$ cat config.mk
export PLATFORM = ihp-sg13g2
export DESIGN_NAME = nt_level_bank
export DESIGN_NICKNAME = d
export VERILOG_FILES = /design/src/rtl/nt_pkg.sv /design/src/rtl/nt_tick_divider.sv /design/src/rtl/nt_level_bank.sv
export SDC_FILE = /design/constraint.sdc
export NUM_CORES = 1
export LEC_CHECK = 0
export ABC_AREA = 1
export BUFFER_PORTS_ARGS = -buffer_cell sg13g2_buf_4
export CAP_MARGIN = 20
export CORE_MARGIN = 22
export CORE_UTILIZATION = 40
export CTS_BUF_LIST = sg13g2_buf_4 sg13g2_buf_8
export CTS_CLUSTER_DIAMETER = 200
export CTS_CLUSTER_SIZE = 6
export DETAILED_ROUTE_END_ITERATION = 8
export SLEW_MARGIN = 20
export SYNTH_ARGS = -nofsm -noshare
export SYNTH_HDL_FRONTEND = slang
export SYNTH_SLANG_ARGS = --single-unit
$ cat constraint.sdc
create_clock -name clk -period 1.5 [get_ports clk]
set_input_delay 0.075 -clock clk [delete_from_list [all_inputs] [get_ports clk]]
set_output_delay 0.075 -clock clk [all_outputs]
set_load 0.01 [all_outputs]
$ cat src/rtl/nt_pkg.sv
// nt_pkg
// Shared definitions for the neurotransmitter level bank: default parameter
// values, the named channel indices, and the per-channel update action.
// No ports; this file is imported by nt_tick_divider and nt_level_bank.
package nt_pkg;

  localparam int NT_N_CH         = 5;
  localparam int NT_W            = 7;
  localparam int NT_HB_BASE      = 2;
  localparam int NT_STEP         = 4;
  localparam int NT_BASELINE     = 32;
  localparam int NT_DECAY_PERIOD = 4;

  // Channel positions inside the packed level vector.
  typedef enum int {
    CORTISOL       = 0,
    DOPAMINE       = 1,
    GABA           = 2,
    NOREPINEPHRINE = 3,
    SEROTONIN      = 4
  } nt_ch_e;

  // What a channel does on a model tick.
  typedef enum logic [1:0] {
    ACT_HOLD  = 2'd0,
    ACT_INC   = 2'd1,
    ACT_DEC   = 2'd2,
    ACT_DECAY = 2'd3
  } nt_act_e;

endpackage

$ cat src/rtl/nt_tick_divider.sv
// nt_tick_divider
// Produces a one-cycle enable pulse every 2^(HB_BASE+heartbeat) clocks.
// Ports:
//   clk       - single clock
//   rst_n     - synchronous active-low reset
//   heartbeat - tick rate select (0 = fastest)
//   tick      - one-cycle enable pulse on the last count of each period
module nt_tick_divider
  import nt_pkg::*;
#(
  parameter int HB_BASE = NT_HB_BASE
) (
  input  logic       clk,
  input  logic       rst_n,
  input  logic [1:0] heartbeat,
  output logic       tick
);

  localparam int CW = HB_BASE + 3;

  logic [CW-1:0] r_count;
  logic [1:0]    r_hbPrev;
  logic [CW-1:0] w_lastCount;
  logic          w_hbChange;
  logic          w_atLast;

  // The last count of a period is 2^(HB_BASE+heartbeat)-1, built as a mask
  // of ones. A heartbeat that differs from last cycle's value suppresses
  // the tick so the new rate always starts from a clean count of zero.
  always_comb begin
    w_lastCount = ~({CW{1'b1}} << (HB_BASE + int'(heartbeat)));
    w_hbChange  = (heartbeat != r_hbPrev);
    w_atLast    = (r_count == w_lastCount);
    tick        = rst_n && !w_hbChange && w_atLast;
  end

  // Heartbeat is captured even during reset so that releasing reset is not
  // mistaken for a rate change, keeping the first tick one full period out.
  always_ff @(posedge clk) begin
    if (!rst_n) begin
      r_count  <= '0;
      r_hbPrev <= heartbeat;
    end else begin
      r_hbPrev <= heartbeat;
      if (w_hbChange || w_atLast) begin
        r_count <= '0;
      end else begin
        r_count <= r_count + 1'b1;
      end
    end
  end

endmodule

$ cat src/rtl/nt_level_bank.sv
// nt_level_bank
// Bank of N_CH saturating levels nudged by inc/dec requests on each model
// tick, slowly decaying toward BASELINE, with a direct-write load port.
// Ports:
//   clk, rst_n            - clock, synchronous active-low reset
//   heartbeat             - tick rate select
//   inc, dec              - per-channel step requests, accumulated between ticks
//   freeze                - holds all levels and the decay counter
//   load_valid/ch/val     - direct write request; load_ready accepts it
//   load_err              - accepted load aimed at a channel that does not exist
//   tick                  - model tick pulse
//   level, level_q, sat   - packed levels, top two bits of each, saturation flags
module nt_level_bank
  import nt_pkg::*;
#(
  parameter int N_CH         = NT_N_CH,
  parameter int W            = NT_W,
  parameter int HB_BASE      = NT_HB_BASE,
  parameter int STEP         = NT_STEP,
  parameter int BASELINE     = NT_BASELINE,
  parameter int DECAY_PERIOD = NT_DECAY_PERIOD
) (
  input  logic              clk,
  input  logic              rst_n,
  input  logic [1:0]        heartbeat,
  input  logic [N_CH-1:0]   inc,
  input  logic [N_CH-1:0]   dec,
  input  logic              freeze,
  input  logic              load_valid,
  input  logic [3:0]        load_ch,
  input  logic [W-1:0]      load_val,
  output logic              load_ready,
  output logic              load_err,
  output logic              tick,
  output logic [N_CH*W-1:0] level,
  output logic [2*N_CH-1:0] level_q,
  output logic [N_CH-1:0]   sat
);

  localparam int             DCW        = (DECAY_PERIOD > 1) ? $clog2(DECAY_PERIOD) : 1;
  localparam logic [W:0]     STEP_X     = (W+1)'(STEP);
  localparam logic [W:0]     MAX_X      = {1'b0, {W{1'b1}}};
  localparam logic [W-1:0]   BASE_L     = W'(BASELINE);
  localparam logic [DCW-1:0] DECAY_LAST = DCW'(DECAY_PERIOD - 1);

  logic [W-1:0]    r_level [N_CH];
  logic [N_CH-1:0] r_pendInc;
  logic [N_CH-1:0] r_pendDec;
  logic [DCW-1:0]  r_decayCnt;

  logic            w_tick;
  logic            w_loadFire;
  logic            w_loadInRange;
  logic            w_decayWrap;
  logic [N_CH-1:0] w_incAll;
  logic [N_CH-1:0] w_decAll;
  nt_act_e         w_act       [N_CH];
  logic [W:0]      w_sumUp     [N_CH];
  logic [W:0]      w_diffDn    [N_CH];
  logic [W-1:0]    w_levelNext [N_CH];

  nt_tick_divider #(
    .HB_BASE (HB_BASE)
  ) u_tickDivider (
    .clk       (clk),
    .rst_n     (rst_n),
    .heartbeat (heartbeat),
    .tick      (w_tick)
  );

  // Loads are refused during the tick cycle so a write never collides with
  // a model update. The current cycle's requests are folded into the pending
  // view so that a request arriving in the tick cycle still counts.
  always_comb begin
    tick          = w_tick;
    load_ready    = rst_n && !w_tick;
    w_loadFire    = load_valid && load_ready;
    w_loadInRange = (int'(load_ch) < N_CH);
    load_err      = w_loadFire && !w_loadInRange;
    w_incAll      = r_pendInc | inc;
    w_decAll      = r_pendDec | dec;
    w_decayWrap   = (r_decayCnt == DECAY_LAST);
  end

  // Classify each channel for the coming tick. Conflicting requests cancel,
  // and only channels with no request at all are eligible for decay.
  always_comb begin
    for (int i = 0; i < N_CH; i++) begin
      w_act[i] = ACT_HOLD;
      if (w_incAll[i] && !w_decAll[i]) begin
        w_act[i] = ACT_INC;
      end else if (w_decAll[i] && !w_incAll[i]) begin
        w_act[i] = ACT_DEC;
      end else if (!w_incAll[i] && !w_decAll[i] && w_decayWrap) begin
        w_act[i] = ACT_DECAY;
      end
    end
  end

  // Next level per channel. Steps are computed one bit wider than the level
  // so overflow and borrow are visible and can be clamped instead of
  // wrapping. A load can only fire outside the tick cycle, so it never
  // competes with a tick update.
  always_comb begin
    for (int i = 0; i < N_CH; i++) begin
      w_sumUp[i]     = {1'b0, r_level[i]} + STEP_X;
      w_diffDn[i]    = {1'b0, r_level[i]} - STEP_X;
      w_levelNext[i] = r_level[i];
      if (w_tick && !freeze) begin
        case (w_act[i])
          ACT_INC: begin
            w_levelNext[i] = (w_sumUp[i] > MAX_X) ? {W{1'b1}} : w_sumUp[i][W-1:0];
          end
          ACT_DEC: begin
            w_levelNext[i] = w_diffDn[i][W] ? '0 : w_diffDn[i][W-1:0];
          end
          ACT_DECAY: begin
            if (r_level[i] < BASE_L) begin
              w_levelNext[i] = r_level[i] + 1'b1;
            end else if (r_level[i] > BASE_L) begin
              w_levelNext[i] = r_level[i] - 1'b1;
            end
          end
          default: begin
            w_levelNext[i] = r_level[i];
          end
        endcase
      end
      if (w_loadFire && w_loadInRange && (int'(load_ch) == i)) begin
        w_levelNext[i] = load_val;
      end
    end
  end

  // State registers. Pending requests clear on every tick even while frozen,
  // but the decay counter only advances on ticks that actually update levels.
  always_ff @(posedge clk) begin
    if (!rst_n) begin
      r_pendInc  <= '0;
      r_pendDec  <= '0;
      r_decayCnt <= '0;
      for (int i = 0; i < N_CH; i++) begin
        r_level[i] <= BASE_L;
      end
    end else begin
      if (w_tick) begin
        r_pendInc <= '0;
        r_pendDec <= '0;
        if (!freeze) begin
          r_decayCnt <= w_decayWrap ? '0 : r_decayCnt + 1'b1;
        end
      end else begin
        r_pendInc <= w_incAll;
        r_pendDec <= w_decAll;
      end
      for (int i = 0; i < N_CH; i++) begin
        r_level[i] <= w_levelNext[i];
      end
    end
  end

  // Outputs are pure functions of the level registers.
  always_comb begin
    for (int i = 0; i < N_CH; i++) begin
      level[i*W +: W]   = r_level[i];
      level_q[2*i +: 2] = r_level[i][W-1 -: 2];
      sat[i]            = (r_level[i] == '0) || (r_level[i] == '1);
    end
  end

endmodule

==> impl_results.md, run 1 <==
* Worst R2R Setup Slack at 0.03 ns
* Worst skew pair latency at 0.18 ns
* Vias in the first global route at 5,555
* Syn_area_per_cell at 10.78 um2
* Clock power share at 0.264
* Seq/Total Area, Yosys at 0.2933
* Pins over their fanout limit at 0
* Yosys warns at 2
* Crit-path max FO at 7
* Vias/cell at 5.347
* Slew Viols, Final at 0
* Core box area at roughly 22,000 um2
* PortBufs at 79
* Compound-Gate Fraction of Synth Area at 0.1572
* Hold Fails Final Rpt at 0
* RR Endpoint: r_level[0][26]
* Largest net degree at the start of global routing at 9
* Simple-Gate Fraction of Synth Area at 0.4228
* Utilization after layout at 0.5147
* Drt pass-1 iters at 4
* Fill cells at 1,416
* Synth top cells by count: nand2_1 (170), nor2_1 (141), inv_1 (103), a21oi_1 (89), dfrbpq_1 (54)
* WL/cell at 20.40 um
* Multi-input logic area at 5608 um2
* Data required time at the worst endpoint at between 1.5 and 2 ns
* Max Root-Sink Buffers at 2
* Worst-margin pin slew at roughly 0.27 ns
* Inserted Clock Buffers at 9
* WS Path Type: reg -> reg
* Chip width at 194.2 um
* Seq pwr share at 0.624
* Boundary Pins at 80
* Peak VDD IR at 5852 uV
* Metal2 Usage GRT at 0.1887
* Antenna violations before repair at 0
* Top-count cell post-synth: nand2_1
* Slew HR at 0.8925
* Min-delay src: rst_n
* Area Growth Syn to Fin at 25.97%
* Clk slew on worst S/H paths at around 0.03 ns
* Final critical path time including I/O delays and setup at 1.467 ns
* Total grt overflow at 0
* Initial DRC Count at 243
* Skew final at 0.004174 ns
* Global-route usage over all layers at 0.07675
* Crit end category: register
* Post-Route WL at 21,140 um
* Final GP Congestion at 0.4975
* Max_cap viols at 0
* Synth cell types at 31
* Yosys reg bits at 54
* Worst Hold Class: in -> reg
* Switching Fraction at 0.1934
* Top_reg_cell synth: dfrbpq_1
* Global routing usage on Metal3 at 0.1253
* Synth Cell Area at 9021 um2
* RSZ-0062 raised after global routing: true
* CTS tree: built
* Register area at approximately 2700 um2
* Placed Cells at 995
* Post-DP HPWL at 17,290 um
* Post-Synthesis Cells at 837
* Num tapcells at 0
* H-tree lvl count at 3
* DR vias at 5,540
* Status: finished clean
* Logic pwr share at 0.113
* Starting Density at 0.4086
* Layout Nets at between 1,000 and 1,500
* Drc violations at 0
* Mux contribution to synthesized area at 0
* Ranking of synthesized cells by area: dfrbpq_1 (29%), nand2_1 (14%), nor2_1 (11%)
* Share of cells above drive strength 1 at 0.1525
* Post-synth top area share at 0.2933
* Period utilization at 0.9778
* CP startpoint: u_tickDivider.r_count[4]
* WHS Endpoint: r_level[0][8]
* Non-Filler Instances at 1,036
* Largest family of logic cells by synthesized area: simple AND/OR/NAND/NOR gates
* DIE AREA at 37,700 um2
* Internal power at between 2 and 3 mW
* Pwr dens at 278.7 nW/um2
* Antenna-violating nets left at 0
* Area leader, netlist: dfrbpq_1
* Pleak at 709.2 nW
* CTS root buf: buf_8
* Reg2reg start: u_tickDivider.r_count[4]
* Antenna diodes at 0
* Most used routing layer: Metal2
* Row Count at 39
* WP data arrival at 1.54 ns
* Total clock sinks at 54
* Worst Hold Depth at 3
* First-pass GRT wire length at roughly 33,000 um
* Setup violations, final at 0
* XOR/XNOR Fraction of Synth Area at 0.02896
* Worst Reg-to-Reg Cells at 14
* Metal4 usage at 0
* Chip Height at 194.2 um
* Switching pwr at roughly 610 uW
* Achievable clock frequency at 681.8 MHz
* Worst setup SP type: register
## placed cells by master (no fill, tap or decap), drive strengths merged
cell type | Yosys | layout
nand2 | 175 | 175
buf | 31 | 173
nor2 | 153 | 153
inv | 110 | 112
a21oi | 89 | 89
tiehi | 1 | 54
dfrbpq | 54 | 54
o21ai | 50 | 50
nand3 | 45 | 45
nor3 | 34 | 34
nor2b | 24 | 24
nand2b | 18 | 18
xnor2 | 17 | 17
a22oi | 11 | 11
nand4 | 5 | 5
nor4 | 5 | 5
nand3b | 4 | 4
and2 | 4 | 4
a21o | 3 | 3
and3 | 3 | 3
dlygate4sd3 | 0 | 2
xor2 | 1 | 1
## through the flow
step	hold slack, ns	total power [mW]	setup slack (ns)	TNS, ns	cell area, um2
2_1_floorplan	0.1072	2.204	0.1922	0	9406
3_3_place_gp	0.1875	2.334	0.04401	0	10750
3_5_place_dp	0.1877	2.335	0.01312	0	10750
4_1_cts	0.06076	3.180	0.0008140	0	11030
5_1_grt	0.05612	3.288	-0.06545	-0.6902	11360
6_report	0.07757	3.167	0.03332	0	11360
## registers in the layout (all words and copies together), names as in the netlist
signal,cells
r_level,35
u_tickDivider.r_count,5
r_pendDec,5
u_tickDivider.r_hbPrev,2
r_decayCnt,2
r_pendInc,5
## layout make-up
class | count | area share
clock buffer | 9 | 0.01868
timing repair buffer | 166 | 0.1646
inverter | 110 | 0.05429
multi-input combinational | 641 | 0.4935
clock inverter | 2 | 0.0009580
tie | 54 | 0.03449
sequential | 54 | 0.2334
## worst max-delay path by stage
stage | to | slack (ns)
after floorplan | r_level[0][5] | 0.19
after global placement | r_level[0][25] | 0.04
after detailed placement | r_level[0][29] | 0.01
after CTS | r_level[0][25] | 0.0008
after global routing | r_level[0][26] | -0.07
final | r_level[0][26] | 0.03
## critical path, stage by stage (launching register included)
cell and delay [ns]:
dfrbpq_2 0.20, inv_4 0.04, o21ai_1 0.10, nor2_2 0.05, nand3_1 0.08, buf_2 0.10
nand3_1 0.17, nor2_2 0.14, nand3_1 0.09, buf_2 0.12, buf_1 0.08, nor2_1 0.05
nor2_1 0.04, nand2_1 0.04, nand2_1 0.04
## cell families after synthesis
logic type | after synthesis
xor+xnor | 18
other cells | 1
buf+inv | 141
flops | 54
simple gates | 470
compound gates | 153
## metal layers
metal	wire length, um	share of wire
Metal2	11030	0.52
Metal3	9606	0.45
Metal4	500	0.024
Metal5	0	0
## power groups by stage
stage / Clock (mW) / Combinational (mW) / Sequential [mW]
after floorplan: 0 / 0.211 / 1.99
after global placement: 0 / 0.341 / 1.99
after detailed placement: 0 / 0.341 / 1.99
after CTS: 0.860 / 0.346 / 1.97
after global routing: 0.908 / 0.403 / 1.98
final: 0.835 / 0.357 / 1.98
## repair_timing
item | CTS | global route
gates resized for setup | 0 | 31
setup endpoints to repair | 2 | 35
endpoints found under the hold margin | 2 | 0
setup buffers | 1 | 27
hold buffers | 2 | 0
pin swaps | 1 | 16
No activity file was read; power rests on OpenSTA's default activity.
==> run 2: changes to the inputs <==
Settings changed: CAP_MARGIN 20 to not set, CORE_ASPECT_RATIO set to 2, HOLD_SLACK_MARGIN set to 0.02.
==> impl_results.md, run 2 (synthesis gave the netlist of run 1 again) <==
* Wire length on Metal4 at 1597 um (was 500 um)
* Data required time at the worst endpoint at 1.55 ns (was 1.57 ns)
* Drc violations at 0 (unchanged)
* Switching pwr at 615.3 uW (was 612.4 uW)
* Crit-path max FO at 4 (was 7)
* Register area at 2651 um2 (was 2653 um2)
* WL/cell at 22.68 um (was 20.40 um)
* Cell at the slowest stage of the critical path: dfrbpq_1 (was dfrbpq_2)
* CTS root buf: buf_8 (unchanged)
* Placed Cells at 1,011 (was 995)
* Post-route cell area at 11,440 um2 (was 11,360 um2)
* Family with the most delay on the worst path: simple AND/OR/NAND/NOR gates (unchanged)
* Internal power at 2.555 mW (was 2.554 mW)
* Pwr dens at 277.2 nW/um2 (was 278.7 nW/um2)
* Critical path, cell by cell: nand2_2 -> buf_1 -> nor3_2 -> buf_1 -> nand4_1 -> nand3_1 -> nand2_2 -> buf_1 -> o21ai_1 -> a21oi_1 (was inv_4 -> o21ai_1 -> nor2_2 -> nand3_1 -> buf_2 -> nand3_1 -> nor2_2 -> nand3_1 -> buf_2 -> buf_1 -> nor2_1 -> nor2_1 -> nand2_1 -> nand2_1)
* Share of cells above drive strength 1 at 0.1535 (was 0.1525)
* Core box area at 22,460 um2 (was 22,080 um2)
* Antenna-violating nets left at 0 (unchanged)
* Status: finished clean (unchanged)
* PortBufs at 79 (unchanged)
* Metal3 wire length at 8676 um (was 9606 um)
* Cell repeated most along the worst path: buf_1 (was nand3_1)
* Drt pass-1 iters at 4 (unchanged)
* Max Root-Sink Buffers at 2 (unchanged)
* Final GP Congestion at 0.4999 (was 0.4975)
* Worst-margin pin slew at 0.2537 ns (was 0.2696 ns)
* Vias/cell at 5.708 (was 5.347)
* Final critical path time including I/O delays and setup at 1.427 ns (was 1.467 ns)
* Metal2 wire length at 13,520 um (was 11,030 um)
* Boundary Pins at 80 (unchanged)
* Crit end category: register (unchanged)
* Clk slew on worst S/H paths at 0.03 ns (about the same)
* Most common cell after layout, fill and taps aside: nand2_1 (unchanged)
* Total clock sinks at 54 (unchanged)
* Multi-input logic area at 5619 um2 (was 5608 um2)
* Post-DP HPWL at 19,900 um (was 17,290 um)
* Pre-CTS setup slack at -0.03181 ns (was 0.01312 ns)
* Achievable clock frequency at 700.9 MHz (was 681.8 MHz)
* Logic pwr share at 0.117 (was 0.113)
* Num tapcells at 0 (unchanged)
* Hold Fails Final Rpt at 0 (unchanged)
* CP Buf/Inv Count at 3 (was 4)
* Chip Height at 256.4 um (was 194.2 um)
* Antenna violations before repair at 0 (unchanged)
* Total grt overflow at 0 (unchanged)
* Inserted Clock Buffers at 9 (unchanged)
* Worst Hold Class: in -> reg (unchanged)
* Placed Instance Area at 10,840 um2 (was 10,750 um2)
* Period utilization at 0.9512 (was 0.9778)
* Pins over their fanout limit at 0 (unchanged)
* Max incr delay on CP at 0.21 ns (was 0.20 ns)
* CTS tree: built (unchanged)
* Initial DRC Count at 430 (was 243)
* Layout Nets at 1,076 (was 1,063)
* Vias in the first global route at 5,422 (was 5,555)
* Non-Filler Instances at 1,049 (was 1,036)
* Worst skew pair latency at 0.18 ns (about the same)
* Row Count at 56 (was 39)
* Setup violations, final at 0 (unchanged)
* Skew final at 0.003994 ns (was 0.004174 ns)
* Pleak at 713.6 nW (was 709.2 nW)
* Slew Viols, Final at 0 (unchanged)
* Peak VDD IR at 3976 uV (was 5852 uV)
* Max FFs per register at 35 (unchanged)
* Antenna diodes at 0 (unchanged)
* Power consumption at 3.171 mW (was 3.167 mW)
* WS Path Type: reg -> reg (unchanged)
* Largest net degree at the start of global routing at 9 (unchanged)
* Slew HR at 0.8988 (was 0.8925)
* Most flop-heavy register: r_level (unchanged)
* Fill cells at 1,505 (was 1,416)
* H-tree lvl count at 3 (unchanged)
* First-pass GRT wire length at 36,040 um (was 33,450 um)
* DR vias at 5,988 (was 5,540)
* Clock power share at 0.260 (was 0.264)
* Area Growth Syn to Fin at 26.83% (was 25.97%)
* Switching Fraction at 0.1940 (was 0.1934)
* Chip width at 150.2 um (was 194.2 um)
* Seq pwr share at 0.623 (was 0.624)
* Most frequent cells in the layout: nand2_1 (165), nor2_1 (136), inv_1 (102) (was nand2_1 (164), nor2_1 (136), inv_1 (104))
* Hold_ws at 0.08585 ns (was 0.07757 ns)
* Max_cap viols at 0 (unchanged)
* DIE AREA at 38,510 um2 (was 37,700 um2)
* Post-Route WL at 23,790 um (was 21,140 um)
* Global-route usage over all layers at 0.08426 (was 0.07675)
* Starting Density at 0.4017 (was 0.4086)
* Worst setup SP type: register (unchanged)
* RSZ-0062 raised after global routing: true (unchanged)
* Final worst slack at 0.07323 ns (was 0.03332 ns)
* WP data arrival at 1.48 ns (was 1.54 ns)
==> run 2: cell count changes in the layout (fill, tap and decap cells not counted), sizes merged <==
cell,change
buf,+13
==> run 2: timing repair <==
item	4_1_cts	5_1_grt
gates resized for setup	0	35
setup buffers	3	23
endpoints found under the hold margin	2	0
setup endpoints to repair	16	35
hold buffers	2	0
pin swaps	2	13
==> run 2: metal layers <==
metal   global-route usage  share of wire
Metal5                   0        0.00017
Metal4            0.005389          0.067
Metal3              0.1044           0.36
Metal2              0.2438           0.57
==> run 2: worst register-to-register path: stages, from the launching register on <==
cell and delay [ns]:
dfrbpq_1 0.21, nand2_2 0.08, buf_1 0.11, nor3_2 0.15, buf_1 0.12, nand4_1 0.15
nand3_1 0.13, nand2_2 0.10, buf_1 0.09, o21ai_1 0.10, a21oi_1 0.06
==> run 2: power by group through the flow <==
stage	Sequential, mW	Clock [mW]	Combinational, mW
floorplan	1.99	0	0.211
global placement	1.99	0	0.356
detailed placement	1.99	0	0.355
CTS	1.97	0.849	0.359
global route	1.98	0.900	0.414
finish	1.98	0.825	0.371
==> run 2: through the flow <==
| stage | util | TNS, ns |
|---|---|---|
| after floorplan | - | 0 |
| after global placement | 0.4829 | -0.0009276 |
| after detailed placement | 0.4829 | -0.1211 |
| after CTS | 0.4956 | 0 |
| after global routing | 0.5095 | -0.1832 |
| final | 0.5095 | 0 |
==> run 2: final cells by class <==
class	instances	share of cell area
Multi-Input combinational cell	641	0.4911
Sequential cell	54	0.2317
Timing Repair Buffer	179	0.1686
Inverter	110	0.05487
Tie cell	54	0.03425
Clock buffer	9	0.01855
Clock inverter	2	0.0009515
==> run 2: final timing paths <==
check                           start                       end  slack [ns]  cells past startpoint
max reg2reg             r_decayCnt[1]            r_level[0][34]        0.07                     10
min                             rst_n             r_level[0][7]        0.09                      3
max                     r_decayCnt[1]            r_level[0][34]        0.07                     10
min reg2reg  u_tickDivider.r_count[0]  u_tickDivider.r_count[0]        0.27                      1
==> run 3: changes to the inputs <==
Settings changed: ABC_AREA 1 to not set, CTS_CLUSTER_DIAMETER 200 to 150.
==> impl_results.md, run 3 <==
* Top_reg_cell synth: dfrbpq_1 (unchanged)
* Data required time at the worst endpoint at 1.56 ns (was 1.55 ns)
* Worst-margin pin slew at 0.3739 ns (was 0.2537 ns)
* Skew final at 0.002231 ns (was 0.003994 ns)
* Inserted Clock Buffers at 9 (unchanged)
* Pins over their fanout limit at 0 (unchanged)
* Fill cells at 1,458 (was 1,505)
* DR vias at 6,316 (was 5,988)
* WP data arrival at 1.53 ns (was 1.48 ns)
* RSZ-0062 raised after global routing: true (unchanged)
* Chip Height at 259.8 um (was 256.4 um)
* Achievable clock frequency at 680.0 MHz (was 700.9 MHz)
* Placed Cells at 925 (was 1,011)
* Peak VDD IR at 8077 uV (was 3976 uV)
* WS Path Type: reg -> reg (unchanged)
* Crit end category: register (unchanged)
* Worst Hold Class: in -> reg (unchanged)
* Max_cap viols at 0 (unchanged)
* Post-Synthesis Cells at 766 (was 837)
* Slew Viols, Final at 0 (unchanged)
* Area leader, netlist: dfrbpq_1 (unchanged)
* Top-count cell post-synth: nor2_1 (was nand2_1)
* Starting Density at 0.4092 (was 0.4017)
* Final GP Congestion at 0.5253 (was 0.4999)
* Placed Instance Area at 11,020 um2 (was 10,840 um2)
* Total negative slack at 0 ns (unchanged)
* Row Count at 56 (unchanged)
* Layout Nets at 981 (was 1,076)
* Max FFs per register at 35 (unchanged)
* Antenna violations before repair at 0 (unchanged)
* Post-DP HPWL at 21,030 um (was 19,900 um)
* Total clock sinks at 54 (unchanged)
* Most common cell after layout, fill and taps aside: buf_1 (was nand2_1)
* Setup violations, final at 0 (unchanged)
* Drc violations at 0 (unchanged)
* Yosys warns at 2 (unchanged)
* Vias/cell at 6.621 (was 5.708)
* Max Root-Sink Buffers at 2 (unchanged)
* Most flop-heavy register: r_level (unchanged)
* Area Growth Syn to Fin at 24.10% (was 26.83%)
* Antenna diodes at 0 (unchanged)
* Vias in the first global route at 5,595 (was 5,422)
* Synth cell types at 34 (was 31)
* Core box area at 22,760 um2 (was 22,460 um2)
* Boundary Pins at 80 (unchanged)
* CTS root buf: buf_8 (unchanged)
* Power consumption at 3.214 mW (was 3.171 mW)
* Post-route cell area at 11,560 um2 (was 11,440 um2)
* Hold Fails Final Rpt at 0 (unchanged)
* DIE AREA at 39,460 um2 (was 38,510 um2)
* Synth top cells by count: nor2_1 (93), o21ai_1 (78), nand2_1 (64), buf_1 (59), dfrbpq_1 (54) (was nand2_1 (170), nor2_1 (141), inv_1 (103), a21oi_1 (89), dfrbpq_1 (54))
* Clk slew on worst S/H paths at 0.03 ns (about the same)
* Num tapcells at 0 (unchanged)
* Worst setup SP type: register (unchanged)
* Most frequent cells in the layout: buf_1 (106), nor2_1 (87), buf_4 (82) (was nand2_1 (165), nor2_1 (136), inv_1 (102))
* Period utilization at 0.9804 (was 0.9512)
* CTS tree: built (unchanged)
* Syn_area_per_cell at 12.16 um2 (was 10.78 um2)
* Post-Route WL at 25,610 um (was 23,790 um)
* WL/cell at 26.85 um (was 22.68 um)
* Drt pass-1 iters at 5 (was 4)
* First-pass GRT wire length at 38,720 um (was 36,040 um)
* H-tree lvl count at 3 (unchanged)
* Crit-path max FO at 3 (was 4)
* Antenna-violating nets left at 0 (unchanged)
* Slew HR at 0.8509 (was 0.8988)
* PortBufs at 79 (unchanged)
* Final critical path time including I/O delays and setup at 1.471 ns (was 1.427 ns)
* Yosys reg bits at 54 (unchanged)
* Largest net degree at the start of global routing at 9 (unchanged)
* Seq/Total Area, Yosys at 0.2841 (was 0.2933)
* Worst skew pair latency at 0.18 ns (about the same)
* Synth Cell Area at 9313 um2 (was 9021 um2)
* Pwr dens at 278.1 nW/um2 (was 277.2 nW/um2)
* Status: finished clean (unchanged)
* Share of cells above drive strength 1 at 0.1447 (was 0.1535)
* Post-synth top area share at 0.2841 (was 0.2933)
* Ranking of synthesized cells by area: dfrbpq_1 (28%), o21ai_1 (7.6%), nor2_1 (7.2%) (was dfrbpq_1 (29%), nand2_1 (14%), nor2_1 (11%))
* Chip width at 151.9 um (was 150.2 um)
* Utilization after layout at 0.5078 (was 0.5095)
* Global-route usage over all layers at 0.08613 (was 0.08426)
* Total grt overflow at 0 (unchanged)
* Pleak at 737.9 nW (was 713.6 nW)
* Non-Filler Instances at 954 (was 1,049)
* Initial DRC Count at 588 (was 430)
## run 3: cell types whose count changed after synthesis, sizes merged, moves of 17 or more
cell,before,now
nand2,175,64
inv,110,35
nor2,153,95
buf,31,78
a21oi,89,50
o21ai,50,78
nor4,5,26
a221oi,0,19
or2,0,17
## run 3: path summary, 6_finish.rpt
path	from	end	slack (ns)	depth (start not counted)
hold / removal	load_val[0]	r_level[0][7]	0.11	3
setup / recovery	u_tickDivider.r_count[2]	r_level[0][0]	0.03	8
setup reg to reg	u_tickDivider.r_count[2]	r_level[0][0]	0.03	8
hold reg to reg	r_level[0][10]	r_level[0][10]	0.36	2
## run 3: metal layers
metal	share of wire	vias up	track usage	wire, um
Metal5	0	-	0	0
Metal3	0.37	344	0.1062	9482
Metal4	0.084	0	0.002989	2151
Metal1	-	3048	-	-
Metal2	0.55	2924	0.2541	13980
## run 3: worst max-delay path, stage by stage (launching register included)
cell      delay, ns
dfrbpq_2       0.19
or3_1          0.13
a21o_1         0.14
or3_1          0.19
buf_1          0.08
or4_1          0.23
o21ai_1        0.13
or2_1          0.10
and4_1         0.15
## run 3: power by group
| part | internal [mW] | switching (mW) |
|---|---|---|
| Clock | 0.446 | 0.368 |
| Sequential | 1.96 | 0.0158 |
| Combinational | 0.170 | 0.252 |
| Total | 2.58 | 0.636 |
## run 3: area by class of cell
type                            instances  area (um2)  share of cell area
Clock buffer                            9       212.3             0.01837
Sequential cell                        54        2647              0.2290
Inverter                               35       196.0             0.01695
Clock inverter                          2       10.89           0.0009419
Tie cell                               54       391.9             0.03391
Multi-Input combinational cell        598        5969              0.5165
Timing Repair Buffer                  202        2130              0.1843
## run 3: logic make-up (layout without fill, tap and decap cells)
logic type | after synthesis | after routing | share of synthesized area
AND/OR/NAND/NOR | 374 | 374 | 0.3562
AO/OA/AOI/OAI | 180 | 180 | 0.1949
buffers and inverters | 113 | 248 | 0.09040
flip-flops | 54 | 54 | 0.2841
XOR/XNOR | 31 | 31 | 0.04832
multiplexers | 13 | 13 | 0.02533
other | 1 | 54 | 0.0007793
## run 3: what timing repair did
| item | in CTS | in global routing |
|---|---|---|
| hold buffers | 2 | 0 |
| pin swaps | 2 | 17 |
| setup endpoints to repair | 9 | 34 |
| setup buffers | 3 | 14 |
| resized for setup | 5 | 31 |
| hold endpoints to repair | 2 | 0 |
## run 3: stage by stage
stage	setup WS [ns]	hold slack [ns]
5_1_grt	-0.05713	0.09366
4_1_cts	-0.002683	0.09790
3_5_place_dp	-0.06248	0.1889
6_report	0.02945	0.1095
3_3_place_gp	-0.001410	0.1854
2_1_floorplan	0.05369	0.1072
